## src/rtl/fetch_unit.sv

```systemverilog
// Instruction fetch stage: owns the fetch PC, issues word reads over req/ack, and buffers {pc, word} for decode.
// Optional FETCH_ALIGN_CHECK_EN: misaligned redirects raise misalign and halt issue until an aligned redirect.
module fetch_unit #(
    parameter int          DEPTH    = 4,
    parameter logic [31:0] RESET_PC = 32'h0000_0000
) (
    input  logic        clk,
    input  logic        rst,
    output logic        imem_req,
    output logic [31:0] imem_addr,
    input  logic        imem_ack,
    input  logic [31:0] imem_rdata,
    input  logic        redirect_valid,
    input  logic [31:0] redirect_pc,
    output logic        inst_valid,
    output logic [31:0] inst,
    output logic [31:0] inst_pc,
    input  logic        inst_ready
`ifdef FETCH_ALIGN_CHECK_EN
    ,
    output logic        misalign
`endif
);

    localparam int AW = $clog2(DEPTH);
    localparam int CW = AW + 1;
    localparam logic [CW-1:0] DEPTH_C = CW'(DEPTH);

    logic          req_q, req_d;
    logic [31:0]   addr_q, addr_d;
    logic [31:0]   fetch_pc_q, fetch_pc_d;
    logic          drop_q, drop_d;
    logic [AW-1:0] rd_ptr_q, rd_ptr_d;
    logic [AW-1:0] wr_ptr_q, wr_ptr_d;
    logic [CW-1:0] count_q, count_d;
    logic          halt_d;

    logic [31:0]   pc_mem   [DEPTH];
    logic [31:0]   word_mem [DEPTH];

    logic          xfer;
    logic          push;
    logic          pop;
    logic [31:0]   redir_tgt;
    logic [31:0]   pc_src;

`ifdef FETCH_ALIGN_CHECK_EN
    logic halt_q;

    always_comb begin
        halt_d = halt_q;
        if (redirect_valid) begin
            halt_d = |redirect_pc[1:0];
        end
    end

    always_ff @(posedge clk or posedge rst) begin
        if (rst) begin
            halt_q <= 1'b0;
        end else begin
            halt_q <= halt_d;
        end
    end

    assign misalign = halt_q;
`else
    assign halt_d = 1'b0;
`endif

    assign xfer       = req_q & imem_ack;
    // A redirect discards whatever arrives in its own cycle.
    assign push       = xfer & ~drop_q & ~redirect_valid;
    assign inst_valid = (count_q != '0);
    assign pop        = inst_valid & inst_ready;
    assign redir_tgt  = redirect_pc & ~32'h3;
    assign pc_src     = redirect_valid ? redir_tgt : fetch_pc_q;

    assign imem_req   = req_q;
    assign imem_addr  = addr_q;
    assign inst       = inst_valid ? word_mem[rd_ptr_q] : '0;
    assign inst_pc    = inst_valid ? pc_mem[rd_ptr_q]   : '0;

    always_comb begin
        req_d      = req_q;
        addr_d     = addr_q;
        fetch_pc_d = pc_src;
        drop_d     = drop_q;
        rd_ptr_d   = rd_ptr_q;
        wr_ptr_d   = wr_ptr_q;
        count_d    = count_q;

        if (redirect_valid) begin
            rd_ptr_d = '0;
            wr_ptr_d = '0;
            count_d  = '0;
        end else begin
            if (pop)  rd_ptr_d = rd_ptr_q + 1'b1;
            if (push) wr_ptr_d = wr_ptr_q + 1'b1;
            count_d = count_q + CW'(push) - CW'(pop);
        end

        if (redirect_valid && req_q && !imem_ack) begin
            drop_d = 1'b1;
        end else if (xfer) begin
            drop_d = 1'b0;
        end

        if (xfer) begin
            req_d = 1'b0;
        end

        // Issue only when the bus is free after this edge and the response is guaranteed a slot.
        if ((!req_q || xfer) && (count_d < DEPTH_C) && !halt_d) begin
            req_d      = 1'b1;
            addr_d     = pc_src;
            fetch_pc_d = pc_src + 32'd4;
        end
    end

    always_ff @(posedge clk or posedge rst) begin
        if (rst) begin
            req_q      <= 1'b0;
            addr_q     <= RESET_PC;
            fetch_pc_q <= RESET_PC;
            drop_q     <= 1'b0;
            rd_ptr_q   <= '0;
            wr_ptr_q   <= '0;
            count_q    <= '0;
        end else begin
            req_q      <= req_d;
            addr_q     <= addr_d;
            fetch_pc_q <= fetch_pc_d;
            drop_q     <= drop_d;
            rd_ptr_q   <= rd_ptr_d;
            wr_ptr_q   <= wr_ptr_d;
            count_q    <= count_d;
        end
    end

    always_ff @(posedge clk) begin
        if (push) begin
            pc_mem[wr_ptr_q]   <= addr_q;
            word_mem[wr_ptr_q] <= imem_rdata;
        end
    end

endmodule

```

## config.mk

```make
export PLATFORM = asap7
export DESIGN_NAME = fetch_unit
export DESIGN_NICKNAME = d
export VERILOG_FILES = /design/src/rtl/fetch_unit.sv
export SDC_FILE = /design/constraint.sdc
export NUM_CORES = 1
export LEC_CHECK = 0
export BUFFER_PORTS_ARGS = -buffer_cell BUFx4_ASAP7_75t_R
export CORE_MARGIN = 1.5
export CORE_UTILIZATION = 40
export CORNER = BC
export DETAILED_ROUTE_END_ITERATION = 7
export SETUP_SLACK_MARGIN = 50.0
export SYNTH_ARGS = -nofsm -noshare
export SYNTH_HDL_FRONTEND = slang
export SYNTH_SLANG_ARGS = --single-unit
export TNS_END_PERCENT = 30
```

## constraint.sdc

```tcl
# times in ps, capacitances in fF
create_clock -name clk -period 700 [get_ports clk]
set_input_delay 105 -clock clk [delete_from_list [all_inputs] [get_ports clk]]
set_output_delay 105 -clock clk [all_outputs]
set_load 1 [all_outputs]
```

# Yosys cells after proc, flatten, opt, wreduce, memory -nomap -nowiden
# Memory sizes are Yosys's and may differ from the RTL's.
# Cells that the tools add are included.
# totals
ff_bits	73
latchBits	0
ram_bits	256
romBits	0
input_bits	69
output_inout_bits	98
wordCells	46
mem_count	2
# classes
n_addsub	5
mul	0
div	0
n_lt_le_gt_ge	1
eq_ne	0
shift	0
n_mux	14
n_bitwise	6
n_reduce_logical	11
# mem_list
memory	depth	width	rd	rd_clocked_by_memory_dff	write_ports	line	text
pc_mem	4	32	1	0	1	38	logic [31:0] pc_mem [DEPTH];
word_mem	4	32	1	0	1	39	logic [31:0] word_mem [DEPTH];
# op_table
cell	count
32-bit 2-to-1 mux	4
32-bit by 3-bit adder with 32-bit output, second input constant	1
2-bit 2-to-1 mux	4
2-bit nonzero test	4
1-bit 2-to-1 mux	5
2-bit by 1-bit adder with 2-bit output, second input constant	2
1-bit bitwise AND	4
3-bit by 1-bit adder with 3-bit output	1
1-bit logical AND	3
3-bit < comparator, second input constant	1
3-bit 2-to-1 mux	1
3-bit nonzero test	1
3-bit by 1-bit subtractor with 3-bit output	1
1-bit zero test	2
1-bit NOT	2
1-bit logical OR	1

# Longest topological paths before layout
# Gate-level depths: netlist of the first run.
# depth
ltp_word	9
depth_mapped	13

# Least setup slack after synthesis of the first run
# Ideal clock, no wire load.
# synth_timing
kind	input port to flip-flop
startpoint	input redirect_valid
endpoint	register fetch_pc_q[15]
setup_ps	14.7
t_arrival_ps	389.5
required_ps	685.3
slack_ps	295.9
cell_stages	13
n_path_buf	4
cell_sequence	BUFx6f > BUFx6f > OR4x1 > XNOR2x2 > OR2x2 > FAx1 > XOR2x2 > XOR2x2 > OA211x2 > BUFx2 > BUFx3 > AND3x1 > XNOR2x2
# synth_between
elab_chain_len	8
word_cells_on_any_way	10
cone_classes	add/sub: 3; order compare: 1; mux: 3; bitwise: 2; reduce/logical: 1
# synth_lines
element	line	text
from (decl)	13	input logic redirect_valid,
1-bit NOT	72	assign push = xfer & ~drop_q & ~redirect_valid;
1-bit bitwise AND	72	
3-bit by 1-bit adder with 3-bit output	99	count_d = count_q + CW'(push) - CW'(pop);
3-bit by 1-bit subtractor with 3-bit output	99	
3-bit 2-to-1 mux	92	if (redirect_valid) begin
3-bit < comparator	113	if ((!req_q || xfer) && (count_d < DEPTH_C) && !halt_d) begin
1-bit logical AND	113	
32-bit 2-to-1 mux *	113	
named net fetch_pc_d[15]	31	logic [31:0] fetch_pc_q, fetch_pc_d;
to (signal assigned)	132	fetch_pc_q <= fetch_pc_d;
to (decl)	31	
# Mark *: on every way through the listed nets, which the timed path passes. The rest lies on a longest branch.
# A chain may end at the register's enable or synchronous reset.

# Worst setup path after layout of the first run
# layout_timing
startpoint	register rd_ptr_q[0]
endpoint	output inst_pc[13]
# layout_between
elab_chain_len	2
# layout_lines
element	line	text
from (decl)	33	logic [AW-1:0] rd_ptr_q, rd_ptr_d;
from (signal assigned)	134	rd_ptr_q <= rd_ptr_d;
memory 4 x 32 bit	--	
32-bit 2-to-1 mux	81	assign inst_pc = inst_valid ? pc_mem[rd_ptr_q] : '0;
to (decl)	17	output logic [31:0] inst_pc,
# No other way between the ends.

==> out/qor.log, run 1 <==
qor: finish.postLayoutCellArea 255 um^2
qor: timing.period_minus_slack 469 ps
qor: power.power 3550 uW
qor: synth.synth_area 230 um^2
qor: timing.fin_skew 6.69 ps
qor: clock_tree.hold_buffers 0
qor: placement.dpl-instance-area 247 um^2
qor: grt.wire_length_of_the_first_global_routing_pass 7480 um
qor: worst_setup_path.critical_path_required 595 ps
qor: drt.route.vias.total 15070
qor: worst_setup_path.critical_path.endpoint_type primary output
qor: drt.detail_route.first_pass.iterations 4
qor: finish.final_net_count 1963
qor: grt.combined_global_route_utilization_of_all_metal_layers 7.87%
qor: worst_setup_path.worst_path_dominant_cell_family buffers and inverters
qor: synth.synthCells 1749
qor: floorplan.boundaryPins 167
qor: grt.grt_max_degree 90
qor: power.ir_worst_vdd 3.74 mV
qor: clock_tree.tritoncts built
qor: clock_tree.cts_setup_buffers 0
qor: worst_setup_path.setup.worst_path.start_class flip-flop
qor: worst_setup_path.cpMostUsedCell BUFx6f
qor: synth.synth.yosys.warnings 1
qor: floorplan.total_die_area 727 um^2
qor: timing.rsz0062_at_grt no
qor: worst_setup_path.count_of_buffer_and_inverter_cells_on_the_critical_path 3
qor: synth.yosysSeqAreaShare 44.6%
qor: placement.buffer_ports.inserted 164
qor: floorplan.die_y 27.0 um
qor: placement.dp_worst_setup_slack 194 ps
qor: finish.layout.filler_cells 2895
qor: job.cap_viol_max_count 0
qor: clock_tree.cts_repair_resize_count 0
qor: clock_tree.numClockSinks 329
qor: timing.tightest_pin_transition 246 ps
qor: drt.m4_wirelength 384 um
qor: floorplan.floorplan.initialDensity 40.4%
qor: drt.m3RoutedLength 2250 um
qor: synth.yosysTopAreaCell DFFHQNx1
qor: worst_setup_path.cp_slowest_stage_delay 50 ps
qor: synth.synth_area_per_cell 0.131 um^2
qor: clock_tree.ctsRootBufferMaster BUFx8
qor: timing.layout_worst_path_cycle_share 66.9%
qor: floorplan.placementRows 88
qor: placement.post-dp-hpwl 3030 um
qor: timing.count_of_endpoints_failing_hold_in_the_final_timing_report 0
qor: floorplan.die_x 27.0 um
qor: grt.grt.overflow.total 0
qor: synth.ys_seq_elements 329
qor: hold_path.hold_path.class reg -> reg
qor: drt.wl_per_cell 2.35 um
qor: timing.finalSetupViolations 0
qor: clock_tree.cts.path.max_buffers 3
qor: power.power-per-cell-area 13900 nW/um^2
qor: drt.wl_m2 2150 um
qor: worst_setup_path.path_max_fanout 89
qor: timing.worst_setup_slack_after_layout 231 ps
qor: placement.routabilityCongestion 0.522
qor: drt.drtAntennaViolNets 0
qor: worst_setup_path.critical_path_class reg -> out
qor: synth.synth_cell_type_count 31
qor: finish.antennaDiodeCount 0
qor: clock_tree.cts_inserted_buffers 19
qor: drt.initialDrtViolationCount 285
qor: run_status.outcome complete, no violations
qor: power.cellLeakagePower 0.158 uW
qor: synth.synth.area.top_cells DFFHQNx1, DFFASRHQNx1, NAND2x1
qor: timing.slew_viol_final 0
qor: finish.layout-drive-gt1-share 37.0%
qor: clock_tree.clk-insertion-delay-late 70 ps
qor: grt.grt_pass1_vias 13674
qor: drt.wl 4890 um
qor: worst_setup_path.path_cells BUFx6f -> BUFx6f -> NAND2x1 -> OA211x2 -> OA21x2 -> BUFx4
qor: timing.maxSlewHeadroom 23.0%
qor: finish.multi_input_comb_area 110 um^2
qor: finish.layout-area-overhead-vs-synth 10.9%
qor: worst_setup_path.worst_path_max_delay_cell DFFASRHQNx1
qor: drt.vias_per_cell 7.24
qor: worst_setup_path.cp_data_arrival_time 364 ps
qor: synth.synth_top_area_share 32.5%
qor: clock_tree.clock_pin_transition_on_the_worst_setup_and_hold_timing_paths 15 ps
qor: floorplan.core_area 568 um^2
qor: timing.fmaxAchievable 2130 MHz
qor: drt.drc_errors_left 0
qor: timing.tns 0 ps
qor: clock_tree.ctsHtreeMaxLevel 1
qor: finish.area.sequential 102 um^2
-- routing by layer --
layer  up-vias  GRT usage, %
M1        5934             -
M2        8368          19.4
M3         651          15.4
M4         115          2.11
M5           2          1.32
M6           0             0
M7           -             0
-- kinds of logic (layout without fill, tap and decap cells) --
| logic type | count (synthesis) | count (layout) | share of synthesized area (%) |
|---|---|---|---|
| and+or+nand+nor | 555 | 555 | 21.8 |
| buffers and inverters | 297 | 382 | 7.43 |
| DFF | 329 | 329 | 44.6 |
| AOI/OAI and AO/OA | 532 | 532 | 23.7 |
| other | 1 | 73 | 0.0191 |
| xor gates and xnor gates | 34 | 34 | 2.39 |
| adders and majority gates | 1 | 1 | 0.0889 |
-- synthesized netlist by cell type --
master / count
NOR3x1: 1
XNOR2x2: 20
OR3x1: 16
AND3x1: 24
NAND3x1: 10
AOI211x1: 1
AND4x1: 11
OA211x2: 129
NAND2x1: 311
OR2x2: 9
AO21x1: 146
XOR2x1: 3
XOR2x2: 11
AOI22x1: 4
AND5x2: 1
AND5x1: 6
BUFx3: 19
BUFx6f: 2
DFFHQNx1: 256
OAI21x1: 10
OR5x1: 1
INVx1: 172
DFFASRHQNx1: 73
AOI21x1: 6
TIEHIx1: 1
AND2x2: 80
BUFx2: 104
FAx1: 1
OA21x2: 236
OR4x1: 2
NOR2x1: 83
-- area by class of cell --
| type | count | share of cell area (%) |
|---|---|---|
| tie | 73 | 1.25 |
| inverter | 172 | 2.97 |
| multi-input combinational | 1122 | 43.4 |
| timing repair buffer | 176 | 7.08 |
| tap | 176 | 2.02 |
| sequential | 329 | 40.2 |
| clock buffer | 28 | 2.93 |
| clock inverter | 6 | 0.218 |
-- where the power goes --
group | switching, uW | internal [uW]
registers | 208 | 1210
clock network | 260 | 304
logic | 646 | 917
total | 1110 | 2430
-- cell usage in the layout, fill, tap and decap left out, types with 14 or more instances in the layout --
cell type,instances
NOR2x1,83
OA21x2,236
NAND2x1,311
BUFx4,164
DFFASRHQNx1,73
AO21x1,146
BUFx16f,16
XNOR2x2,20
OA211x2,129
INVx1,170
OR3x1,14
TIEHIx1,73
DFFHQNx1,256
AND2x2,80
AND3x1,20
-- stage by stage --
step,hold WS (ps),utilization (%),std cells
finish,38.2,44.8,2082
global route,40.7,44.8,2082
global placement,37.9,43.4,2048
floorplan,36.7,-,1821
detailed placement,38.1,43.4,2048
CTS,38.3,44.8,2082
-- path summary, 6_finish.rpt --
kind	from	end	slack, ps	depth (start not counted)
max in group asynchronous	rst	fetch_pc_q[23]$_DFF_PP0_	553	3
worst max-delay path	rd_ptr_q[0]$_DFFE_PP0P_	inst_pc[13]	231	6
worst min-delay path	fetch_pc_q[1]$_DFF_PP0_	fetch_pc_q[1]$_DFF_PP0_	38	1
worst max register to register	count_q[2]$_DFF_PP0_	imem_addr[3]$_DFFE_PP0P_	317	10
worst min register to register	fetch_pc_q[1]$_DFF_PP0_	fetch_pc_q[1]$_DFF_PP0_	38	1
min in group asynchronous	rst	fetch_pc_q[7]$_DFF_PP0_	53	2
-- worst reg2reg max path: stages (launching register included) --
cell,delay (ps)
DFFASRHQNx1,61
NAND3x2,12
NAND2x1,20
XNOR2x2,31
OR2x2,18
FAx1,17
XOR2x2,34
XOR2x2,25
OAI21x1,90
OR2x2,43
OA21x2,16
-- state kept, by name, summed over array words and instances (netlist names) --
name        cells
imem_req        1
imem_addr      32
rd_ptr_q        2
count_q         3
pc_mem        128
fetch_pc_q     32
word_mem      128
drop_q          1
wr_ptr_q        2
Note: power is estimated with default switching activity, not from simulation.
==> run 2: changes to the inputs <==
- clock period: 700 -> 400 ps (I/O delays scaled with it)
==> run 2 against run 1 <==
  * Utilization up 0.40 points
  * Global-route usage about the same
  * First-iteration DRC count up 55%
  * Sequential power up 76%
  * Sequential share of layout area down 0.35 points
==> out/qor.log, run 2 (synthesized netlist as in run 1, its figures left out) <==
qor: run_status.outcome complete, no violations
qor: worst_setup_path.regToRegStartpoint count_q[2]$_DFF_PP0_
qor: clock_tree.ctsHtreeMaxLevel 1
qor: finish.postLayoutCellArea 257 um^2
qor: drt.drc_errors_left 0
qor: drt.wl 4920 um
qor: clock_tree.tritoncts built
qor: finish.antennaDiodeCount 0
qor: power.cellLeakagePower 0.161 uW
qor: floorplan.floorplan.initialDensity 40.4%
qor: timing.slew_viol_final 0
qor: finish.area.sequential 102 um^2
qor: grt.grt_max_degree 87
qor: timing.tightest_pin_transition 183 ps
qor: timing.tns 0 ps
qor: worst_setup_path.cp_data_arrival_time 289 ps
qor: worst_setup_path.worstRegToRegCells 10
qor: hold_path.min_delay_path_depth 2
qor: hold_path.hold_path_startpoint redirect_valid
qor: placement.dpl-instance-area 249 um^2
qor: job.cap_viol_max_count 0
qor: worst_setup_path.critical_path.endpoint_type primary output
qor: timing.fin_skew 6.71 ps
qor: worst_setup_path.r2r-end fetch_pc_q[19]$_DFF_PP0_
qor: timing.period_minus_slack 349 ps
qor: clock_tree.cts_inserted_buffers 19
qor: finish.most_common_cell_after_layout_fill_and_taps_aside NAND2x1
qor: placement.routabilityCongestion 0.548
qor: grt.use_m3 15.3%
qor: timing.count_of_endpoints_failing_hold_in_the_final_timing_report 0
qor: timing.maxSlewHeadroom 42.8%
qor: grt.use_m4 2.16%
qor: grt.wire_length_of_the_first_global_routing_pass 7550 um
qor: power.ir_worst_vdd 5.95 mV
qor: drt.vias_per_cell 7.29
qor: finish.top_regs pc_mem x128, word_mem x128
qor: finish.multi_input_comb_area 111 um^2
qor: worst_setup_path.critical_path_required 340 ps
qor: clock_tree.cts.path.max_buffers 3
qor: drt.detail_route.first_pass.iterations 4
qor: drt.wl_per_cell 2.34 um
qor: drt.initialDrtViolationCount 443
qor: timing.finalSetupViolations 0
qor: hold_path.min_to wr_ptr_q[1]$_DFFE_PP0P_
qor: worst_setup_path.setup.worst_path.start_class flip-flop
qor: placement.dp_worst_setup_slack 35.7 ps
qor: placement.buffer_ports.inserted 164
qor: finish.final_net_count 1985
qor: finish.layout-area-overhead-vs-synth 11.9%
qor: floorplan.core_area 568 um^2
qor: timing.layout_worst_path_cycle_share 87.4%
qor: timing.worst_setup_slack_after_layout 50.6 ps
qor: worst_setup_path.critical_path_class reg -> out
qor: finish.layout-drive-gt1-share 38.1%
qor: clock_tree.clk-insertion-delay-late 69 ps
qor: floorplan.total_die_area 727 um^2
qor: drt.drtAntennaViolNets 0
qor: clock_tree.hold_buffers 0
qor: grt.combined_global_route_utilization_of_all_metal_layers 7.91%
qor: drt.route.vias.total 15343
qor: worst_setup_path.path_max_fanout 70
qor: grt.grt_pass1_vias 13663
qor: grt.grt.overflow.total 0
qor: floorplan.die_x 27.0 um
qor: floorplan.die_y 27.0 um
qor: grt.global_route.usage.m2 20.0%
qor: worst_setup_path.r2r_setup_slack 60 ps
qor: clock_tree.clock_pin_transition_on_the_worst_setup_and_hold_timing_paths 15 ps
qor: power.power-per-cell-area 23900 nW/um^2
qor: clock_tree.numClockSinks 329
qor: finish.layout.filler_cells 2889
qor: floorplan.boundaryPins 167
qor: floorplan.placementRows 88
qor: clock_tree.ctsRootBufferMaster BUFx8
qor: placement.post-dp-hpwl 3220 um
qor: timing.rsz0062_at_grt no
qor: timing.fmaxAchievable 2860 MHz
qor: grt.grt.busiest_layer M2
qor: finish.commonest_cells_after_routing_fill_and_taps_aside NAND2x1, DFFHQNx1, OA21x2
qor: hold_path.hold_path.class in -> reg
[run 2: changes by cell type in the layout (fill, tap and decap cells not counted), sizes merged]
cell and delta:
INV +4, BUF +17, CKINVDC +1
[run 2: final cells by class]
type	instances	share of cell area [%]
Tap cell	176	2.00
Timing Repair Buffer	198	8.01
Multi-Input combinational cell	1122	43.2
Tie cell	73	1.24
Sequential cell	329	39.8
Inverter	172	2.93
Clock buffer	23	2.37
Clock inverter	11	0.460
[run 2: worst max path at each step]
stage	slack, ps	endpoint	depth (start not counted)	from
global placement	36	fetch_pc_q[19]$_DFF_PP0_	11	imem_ack
floorplan	50	fetch_pc_q[8]$_DFF_PP0_	13	redirect_valid
detailed placement	36	fetch_pc_q[19]$_DFF_PP0_	11	imem_ack
global route	43	inst[7]	6	rd_ptr_q[0]$_DFFE_PP0P_
CTS	54	inst[16]	5	rd_ptr_q[1]$_DFFE_PP0P_
finish	51	inst[17]	6	rd_ptr_q[0]$_DFFE_PP0P_
[run 2: metal layers]
layer / vias to the layer above / routed length (um)
M1: 5977 / -
M5: 0 / 102
M2: 8570 / 2140
M4: 105 / 414
M3: 691 / 2270
M6: 0 / 0
M7: - / 0
[run 2: what timing repair did]
item	4_1_cts	5_1_grt
gates resized for setup	1	16
hold endpoints to repair	0	0
setup buffers	0	3
setup endpoints to repair	6	47
gates cloned	0	0
pin swaps	0	15
[run 2: critical path, cell delays in order (launching register included)]
cell         delay, ps
DFFASRHQNx1         49
BUFx6f              20
BUFx10              21
NAND2x1             29
OA211x2             23
OA21x2              16
BUFx4               18
[run 2: where the power goes]
group | leakage [uW] | internal [uW] | switching [uW] | total [uW]
clock | 0.00671 | 440 | 464 | 904
combinational | 0.107 | 1610 | 1140 | 2750
sequential | 0.0473 | 2130 | 373 | 2500
total | 0.161 | 4170 | 1980 | 6150
[run 2: metrics by stage]
stage / total power (uW) / util, % / std cells / hold WS, ps
after global placement: 5270 / 43.8 / 2067 / 38.4
after global routing: 6370 / 45.2 / 2104 / 1.36
after detailed placement: 5290 / 43.8 / 2067 / 38.1
after floorplan: 4550 / - / 1821 / 36.7
final: 6150 / 45.2 / 2104 / 5.57
after CTS: 6180 / 45.0 / 2101 / 2.12
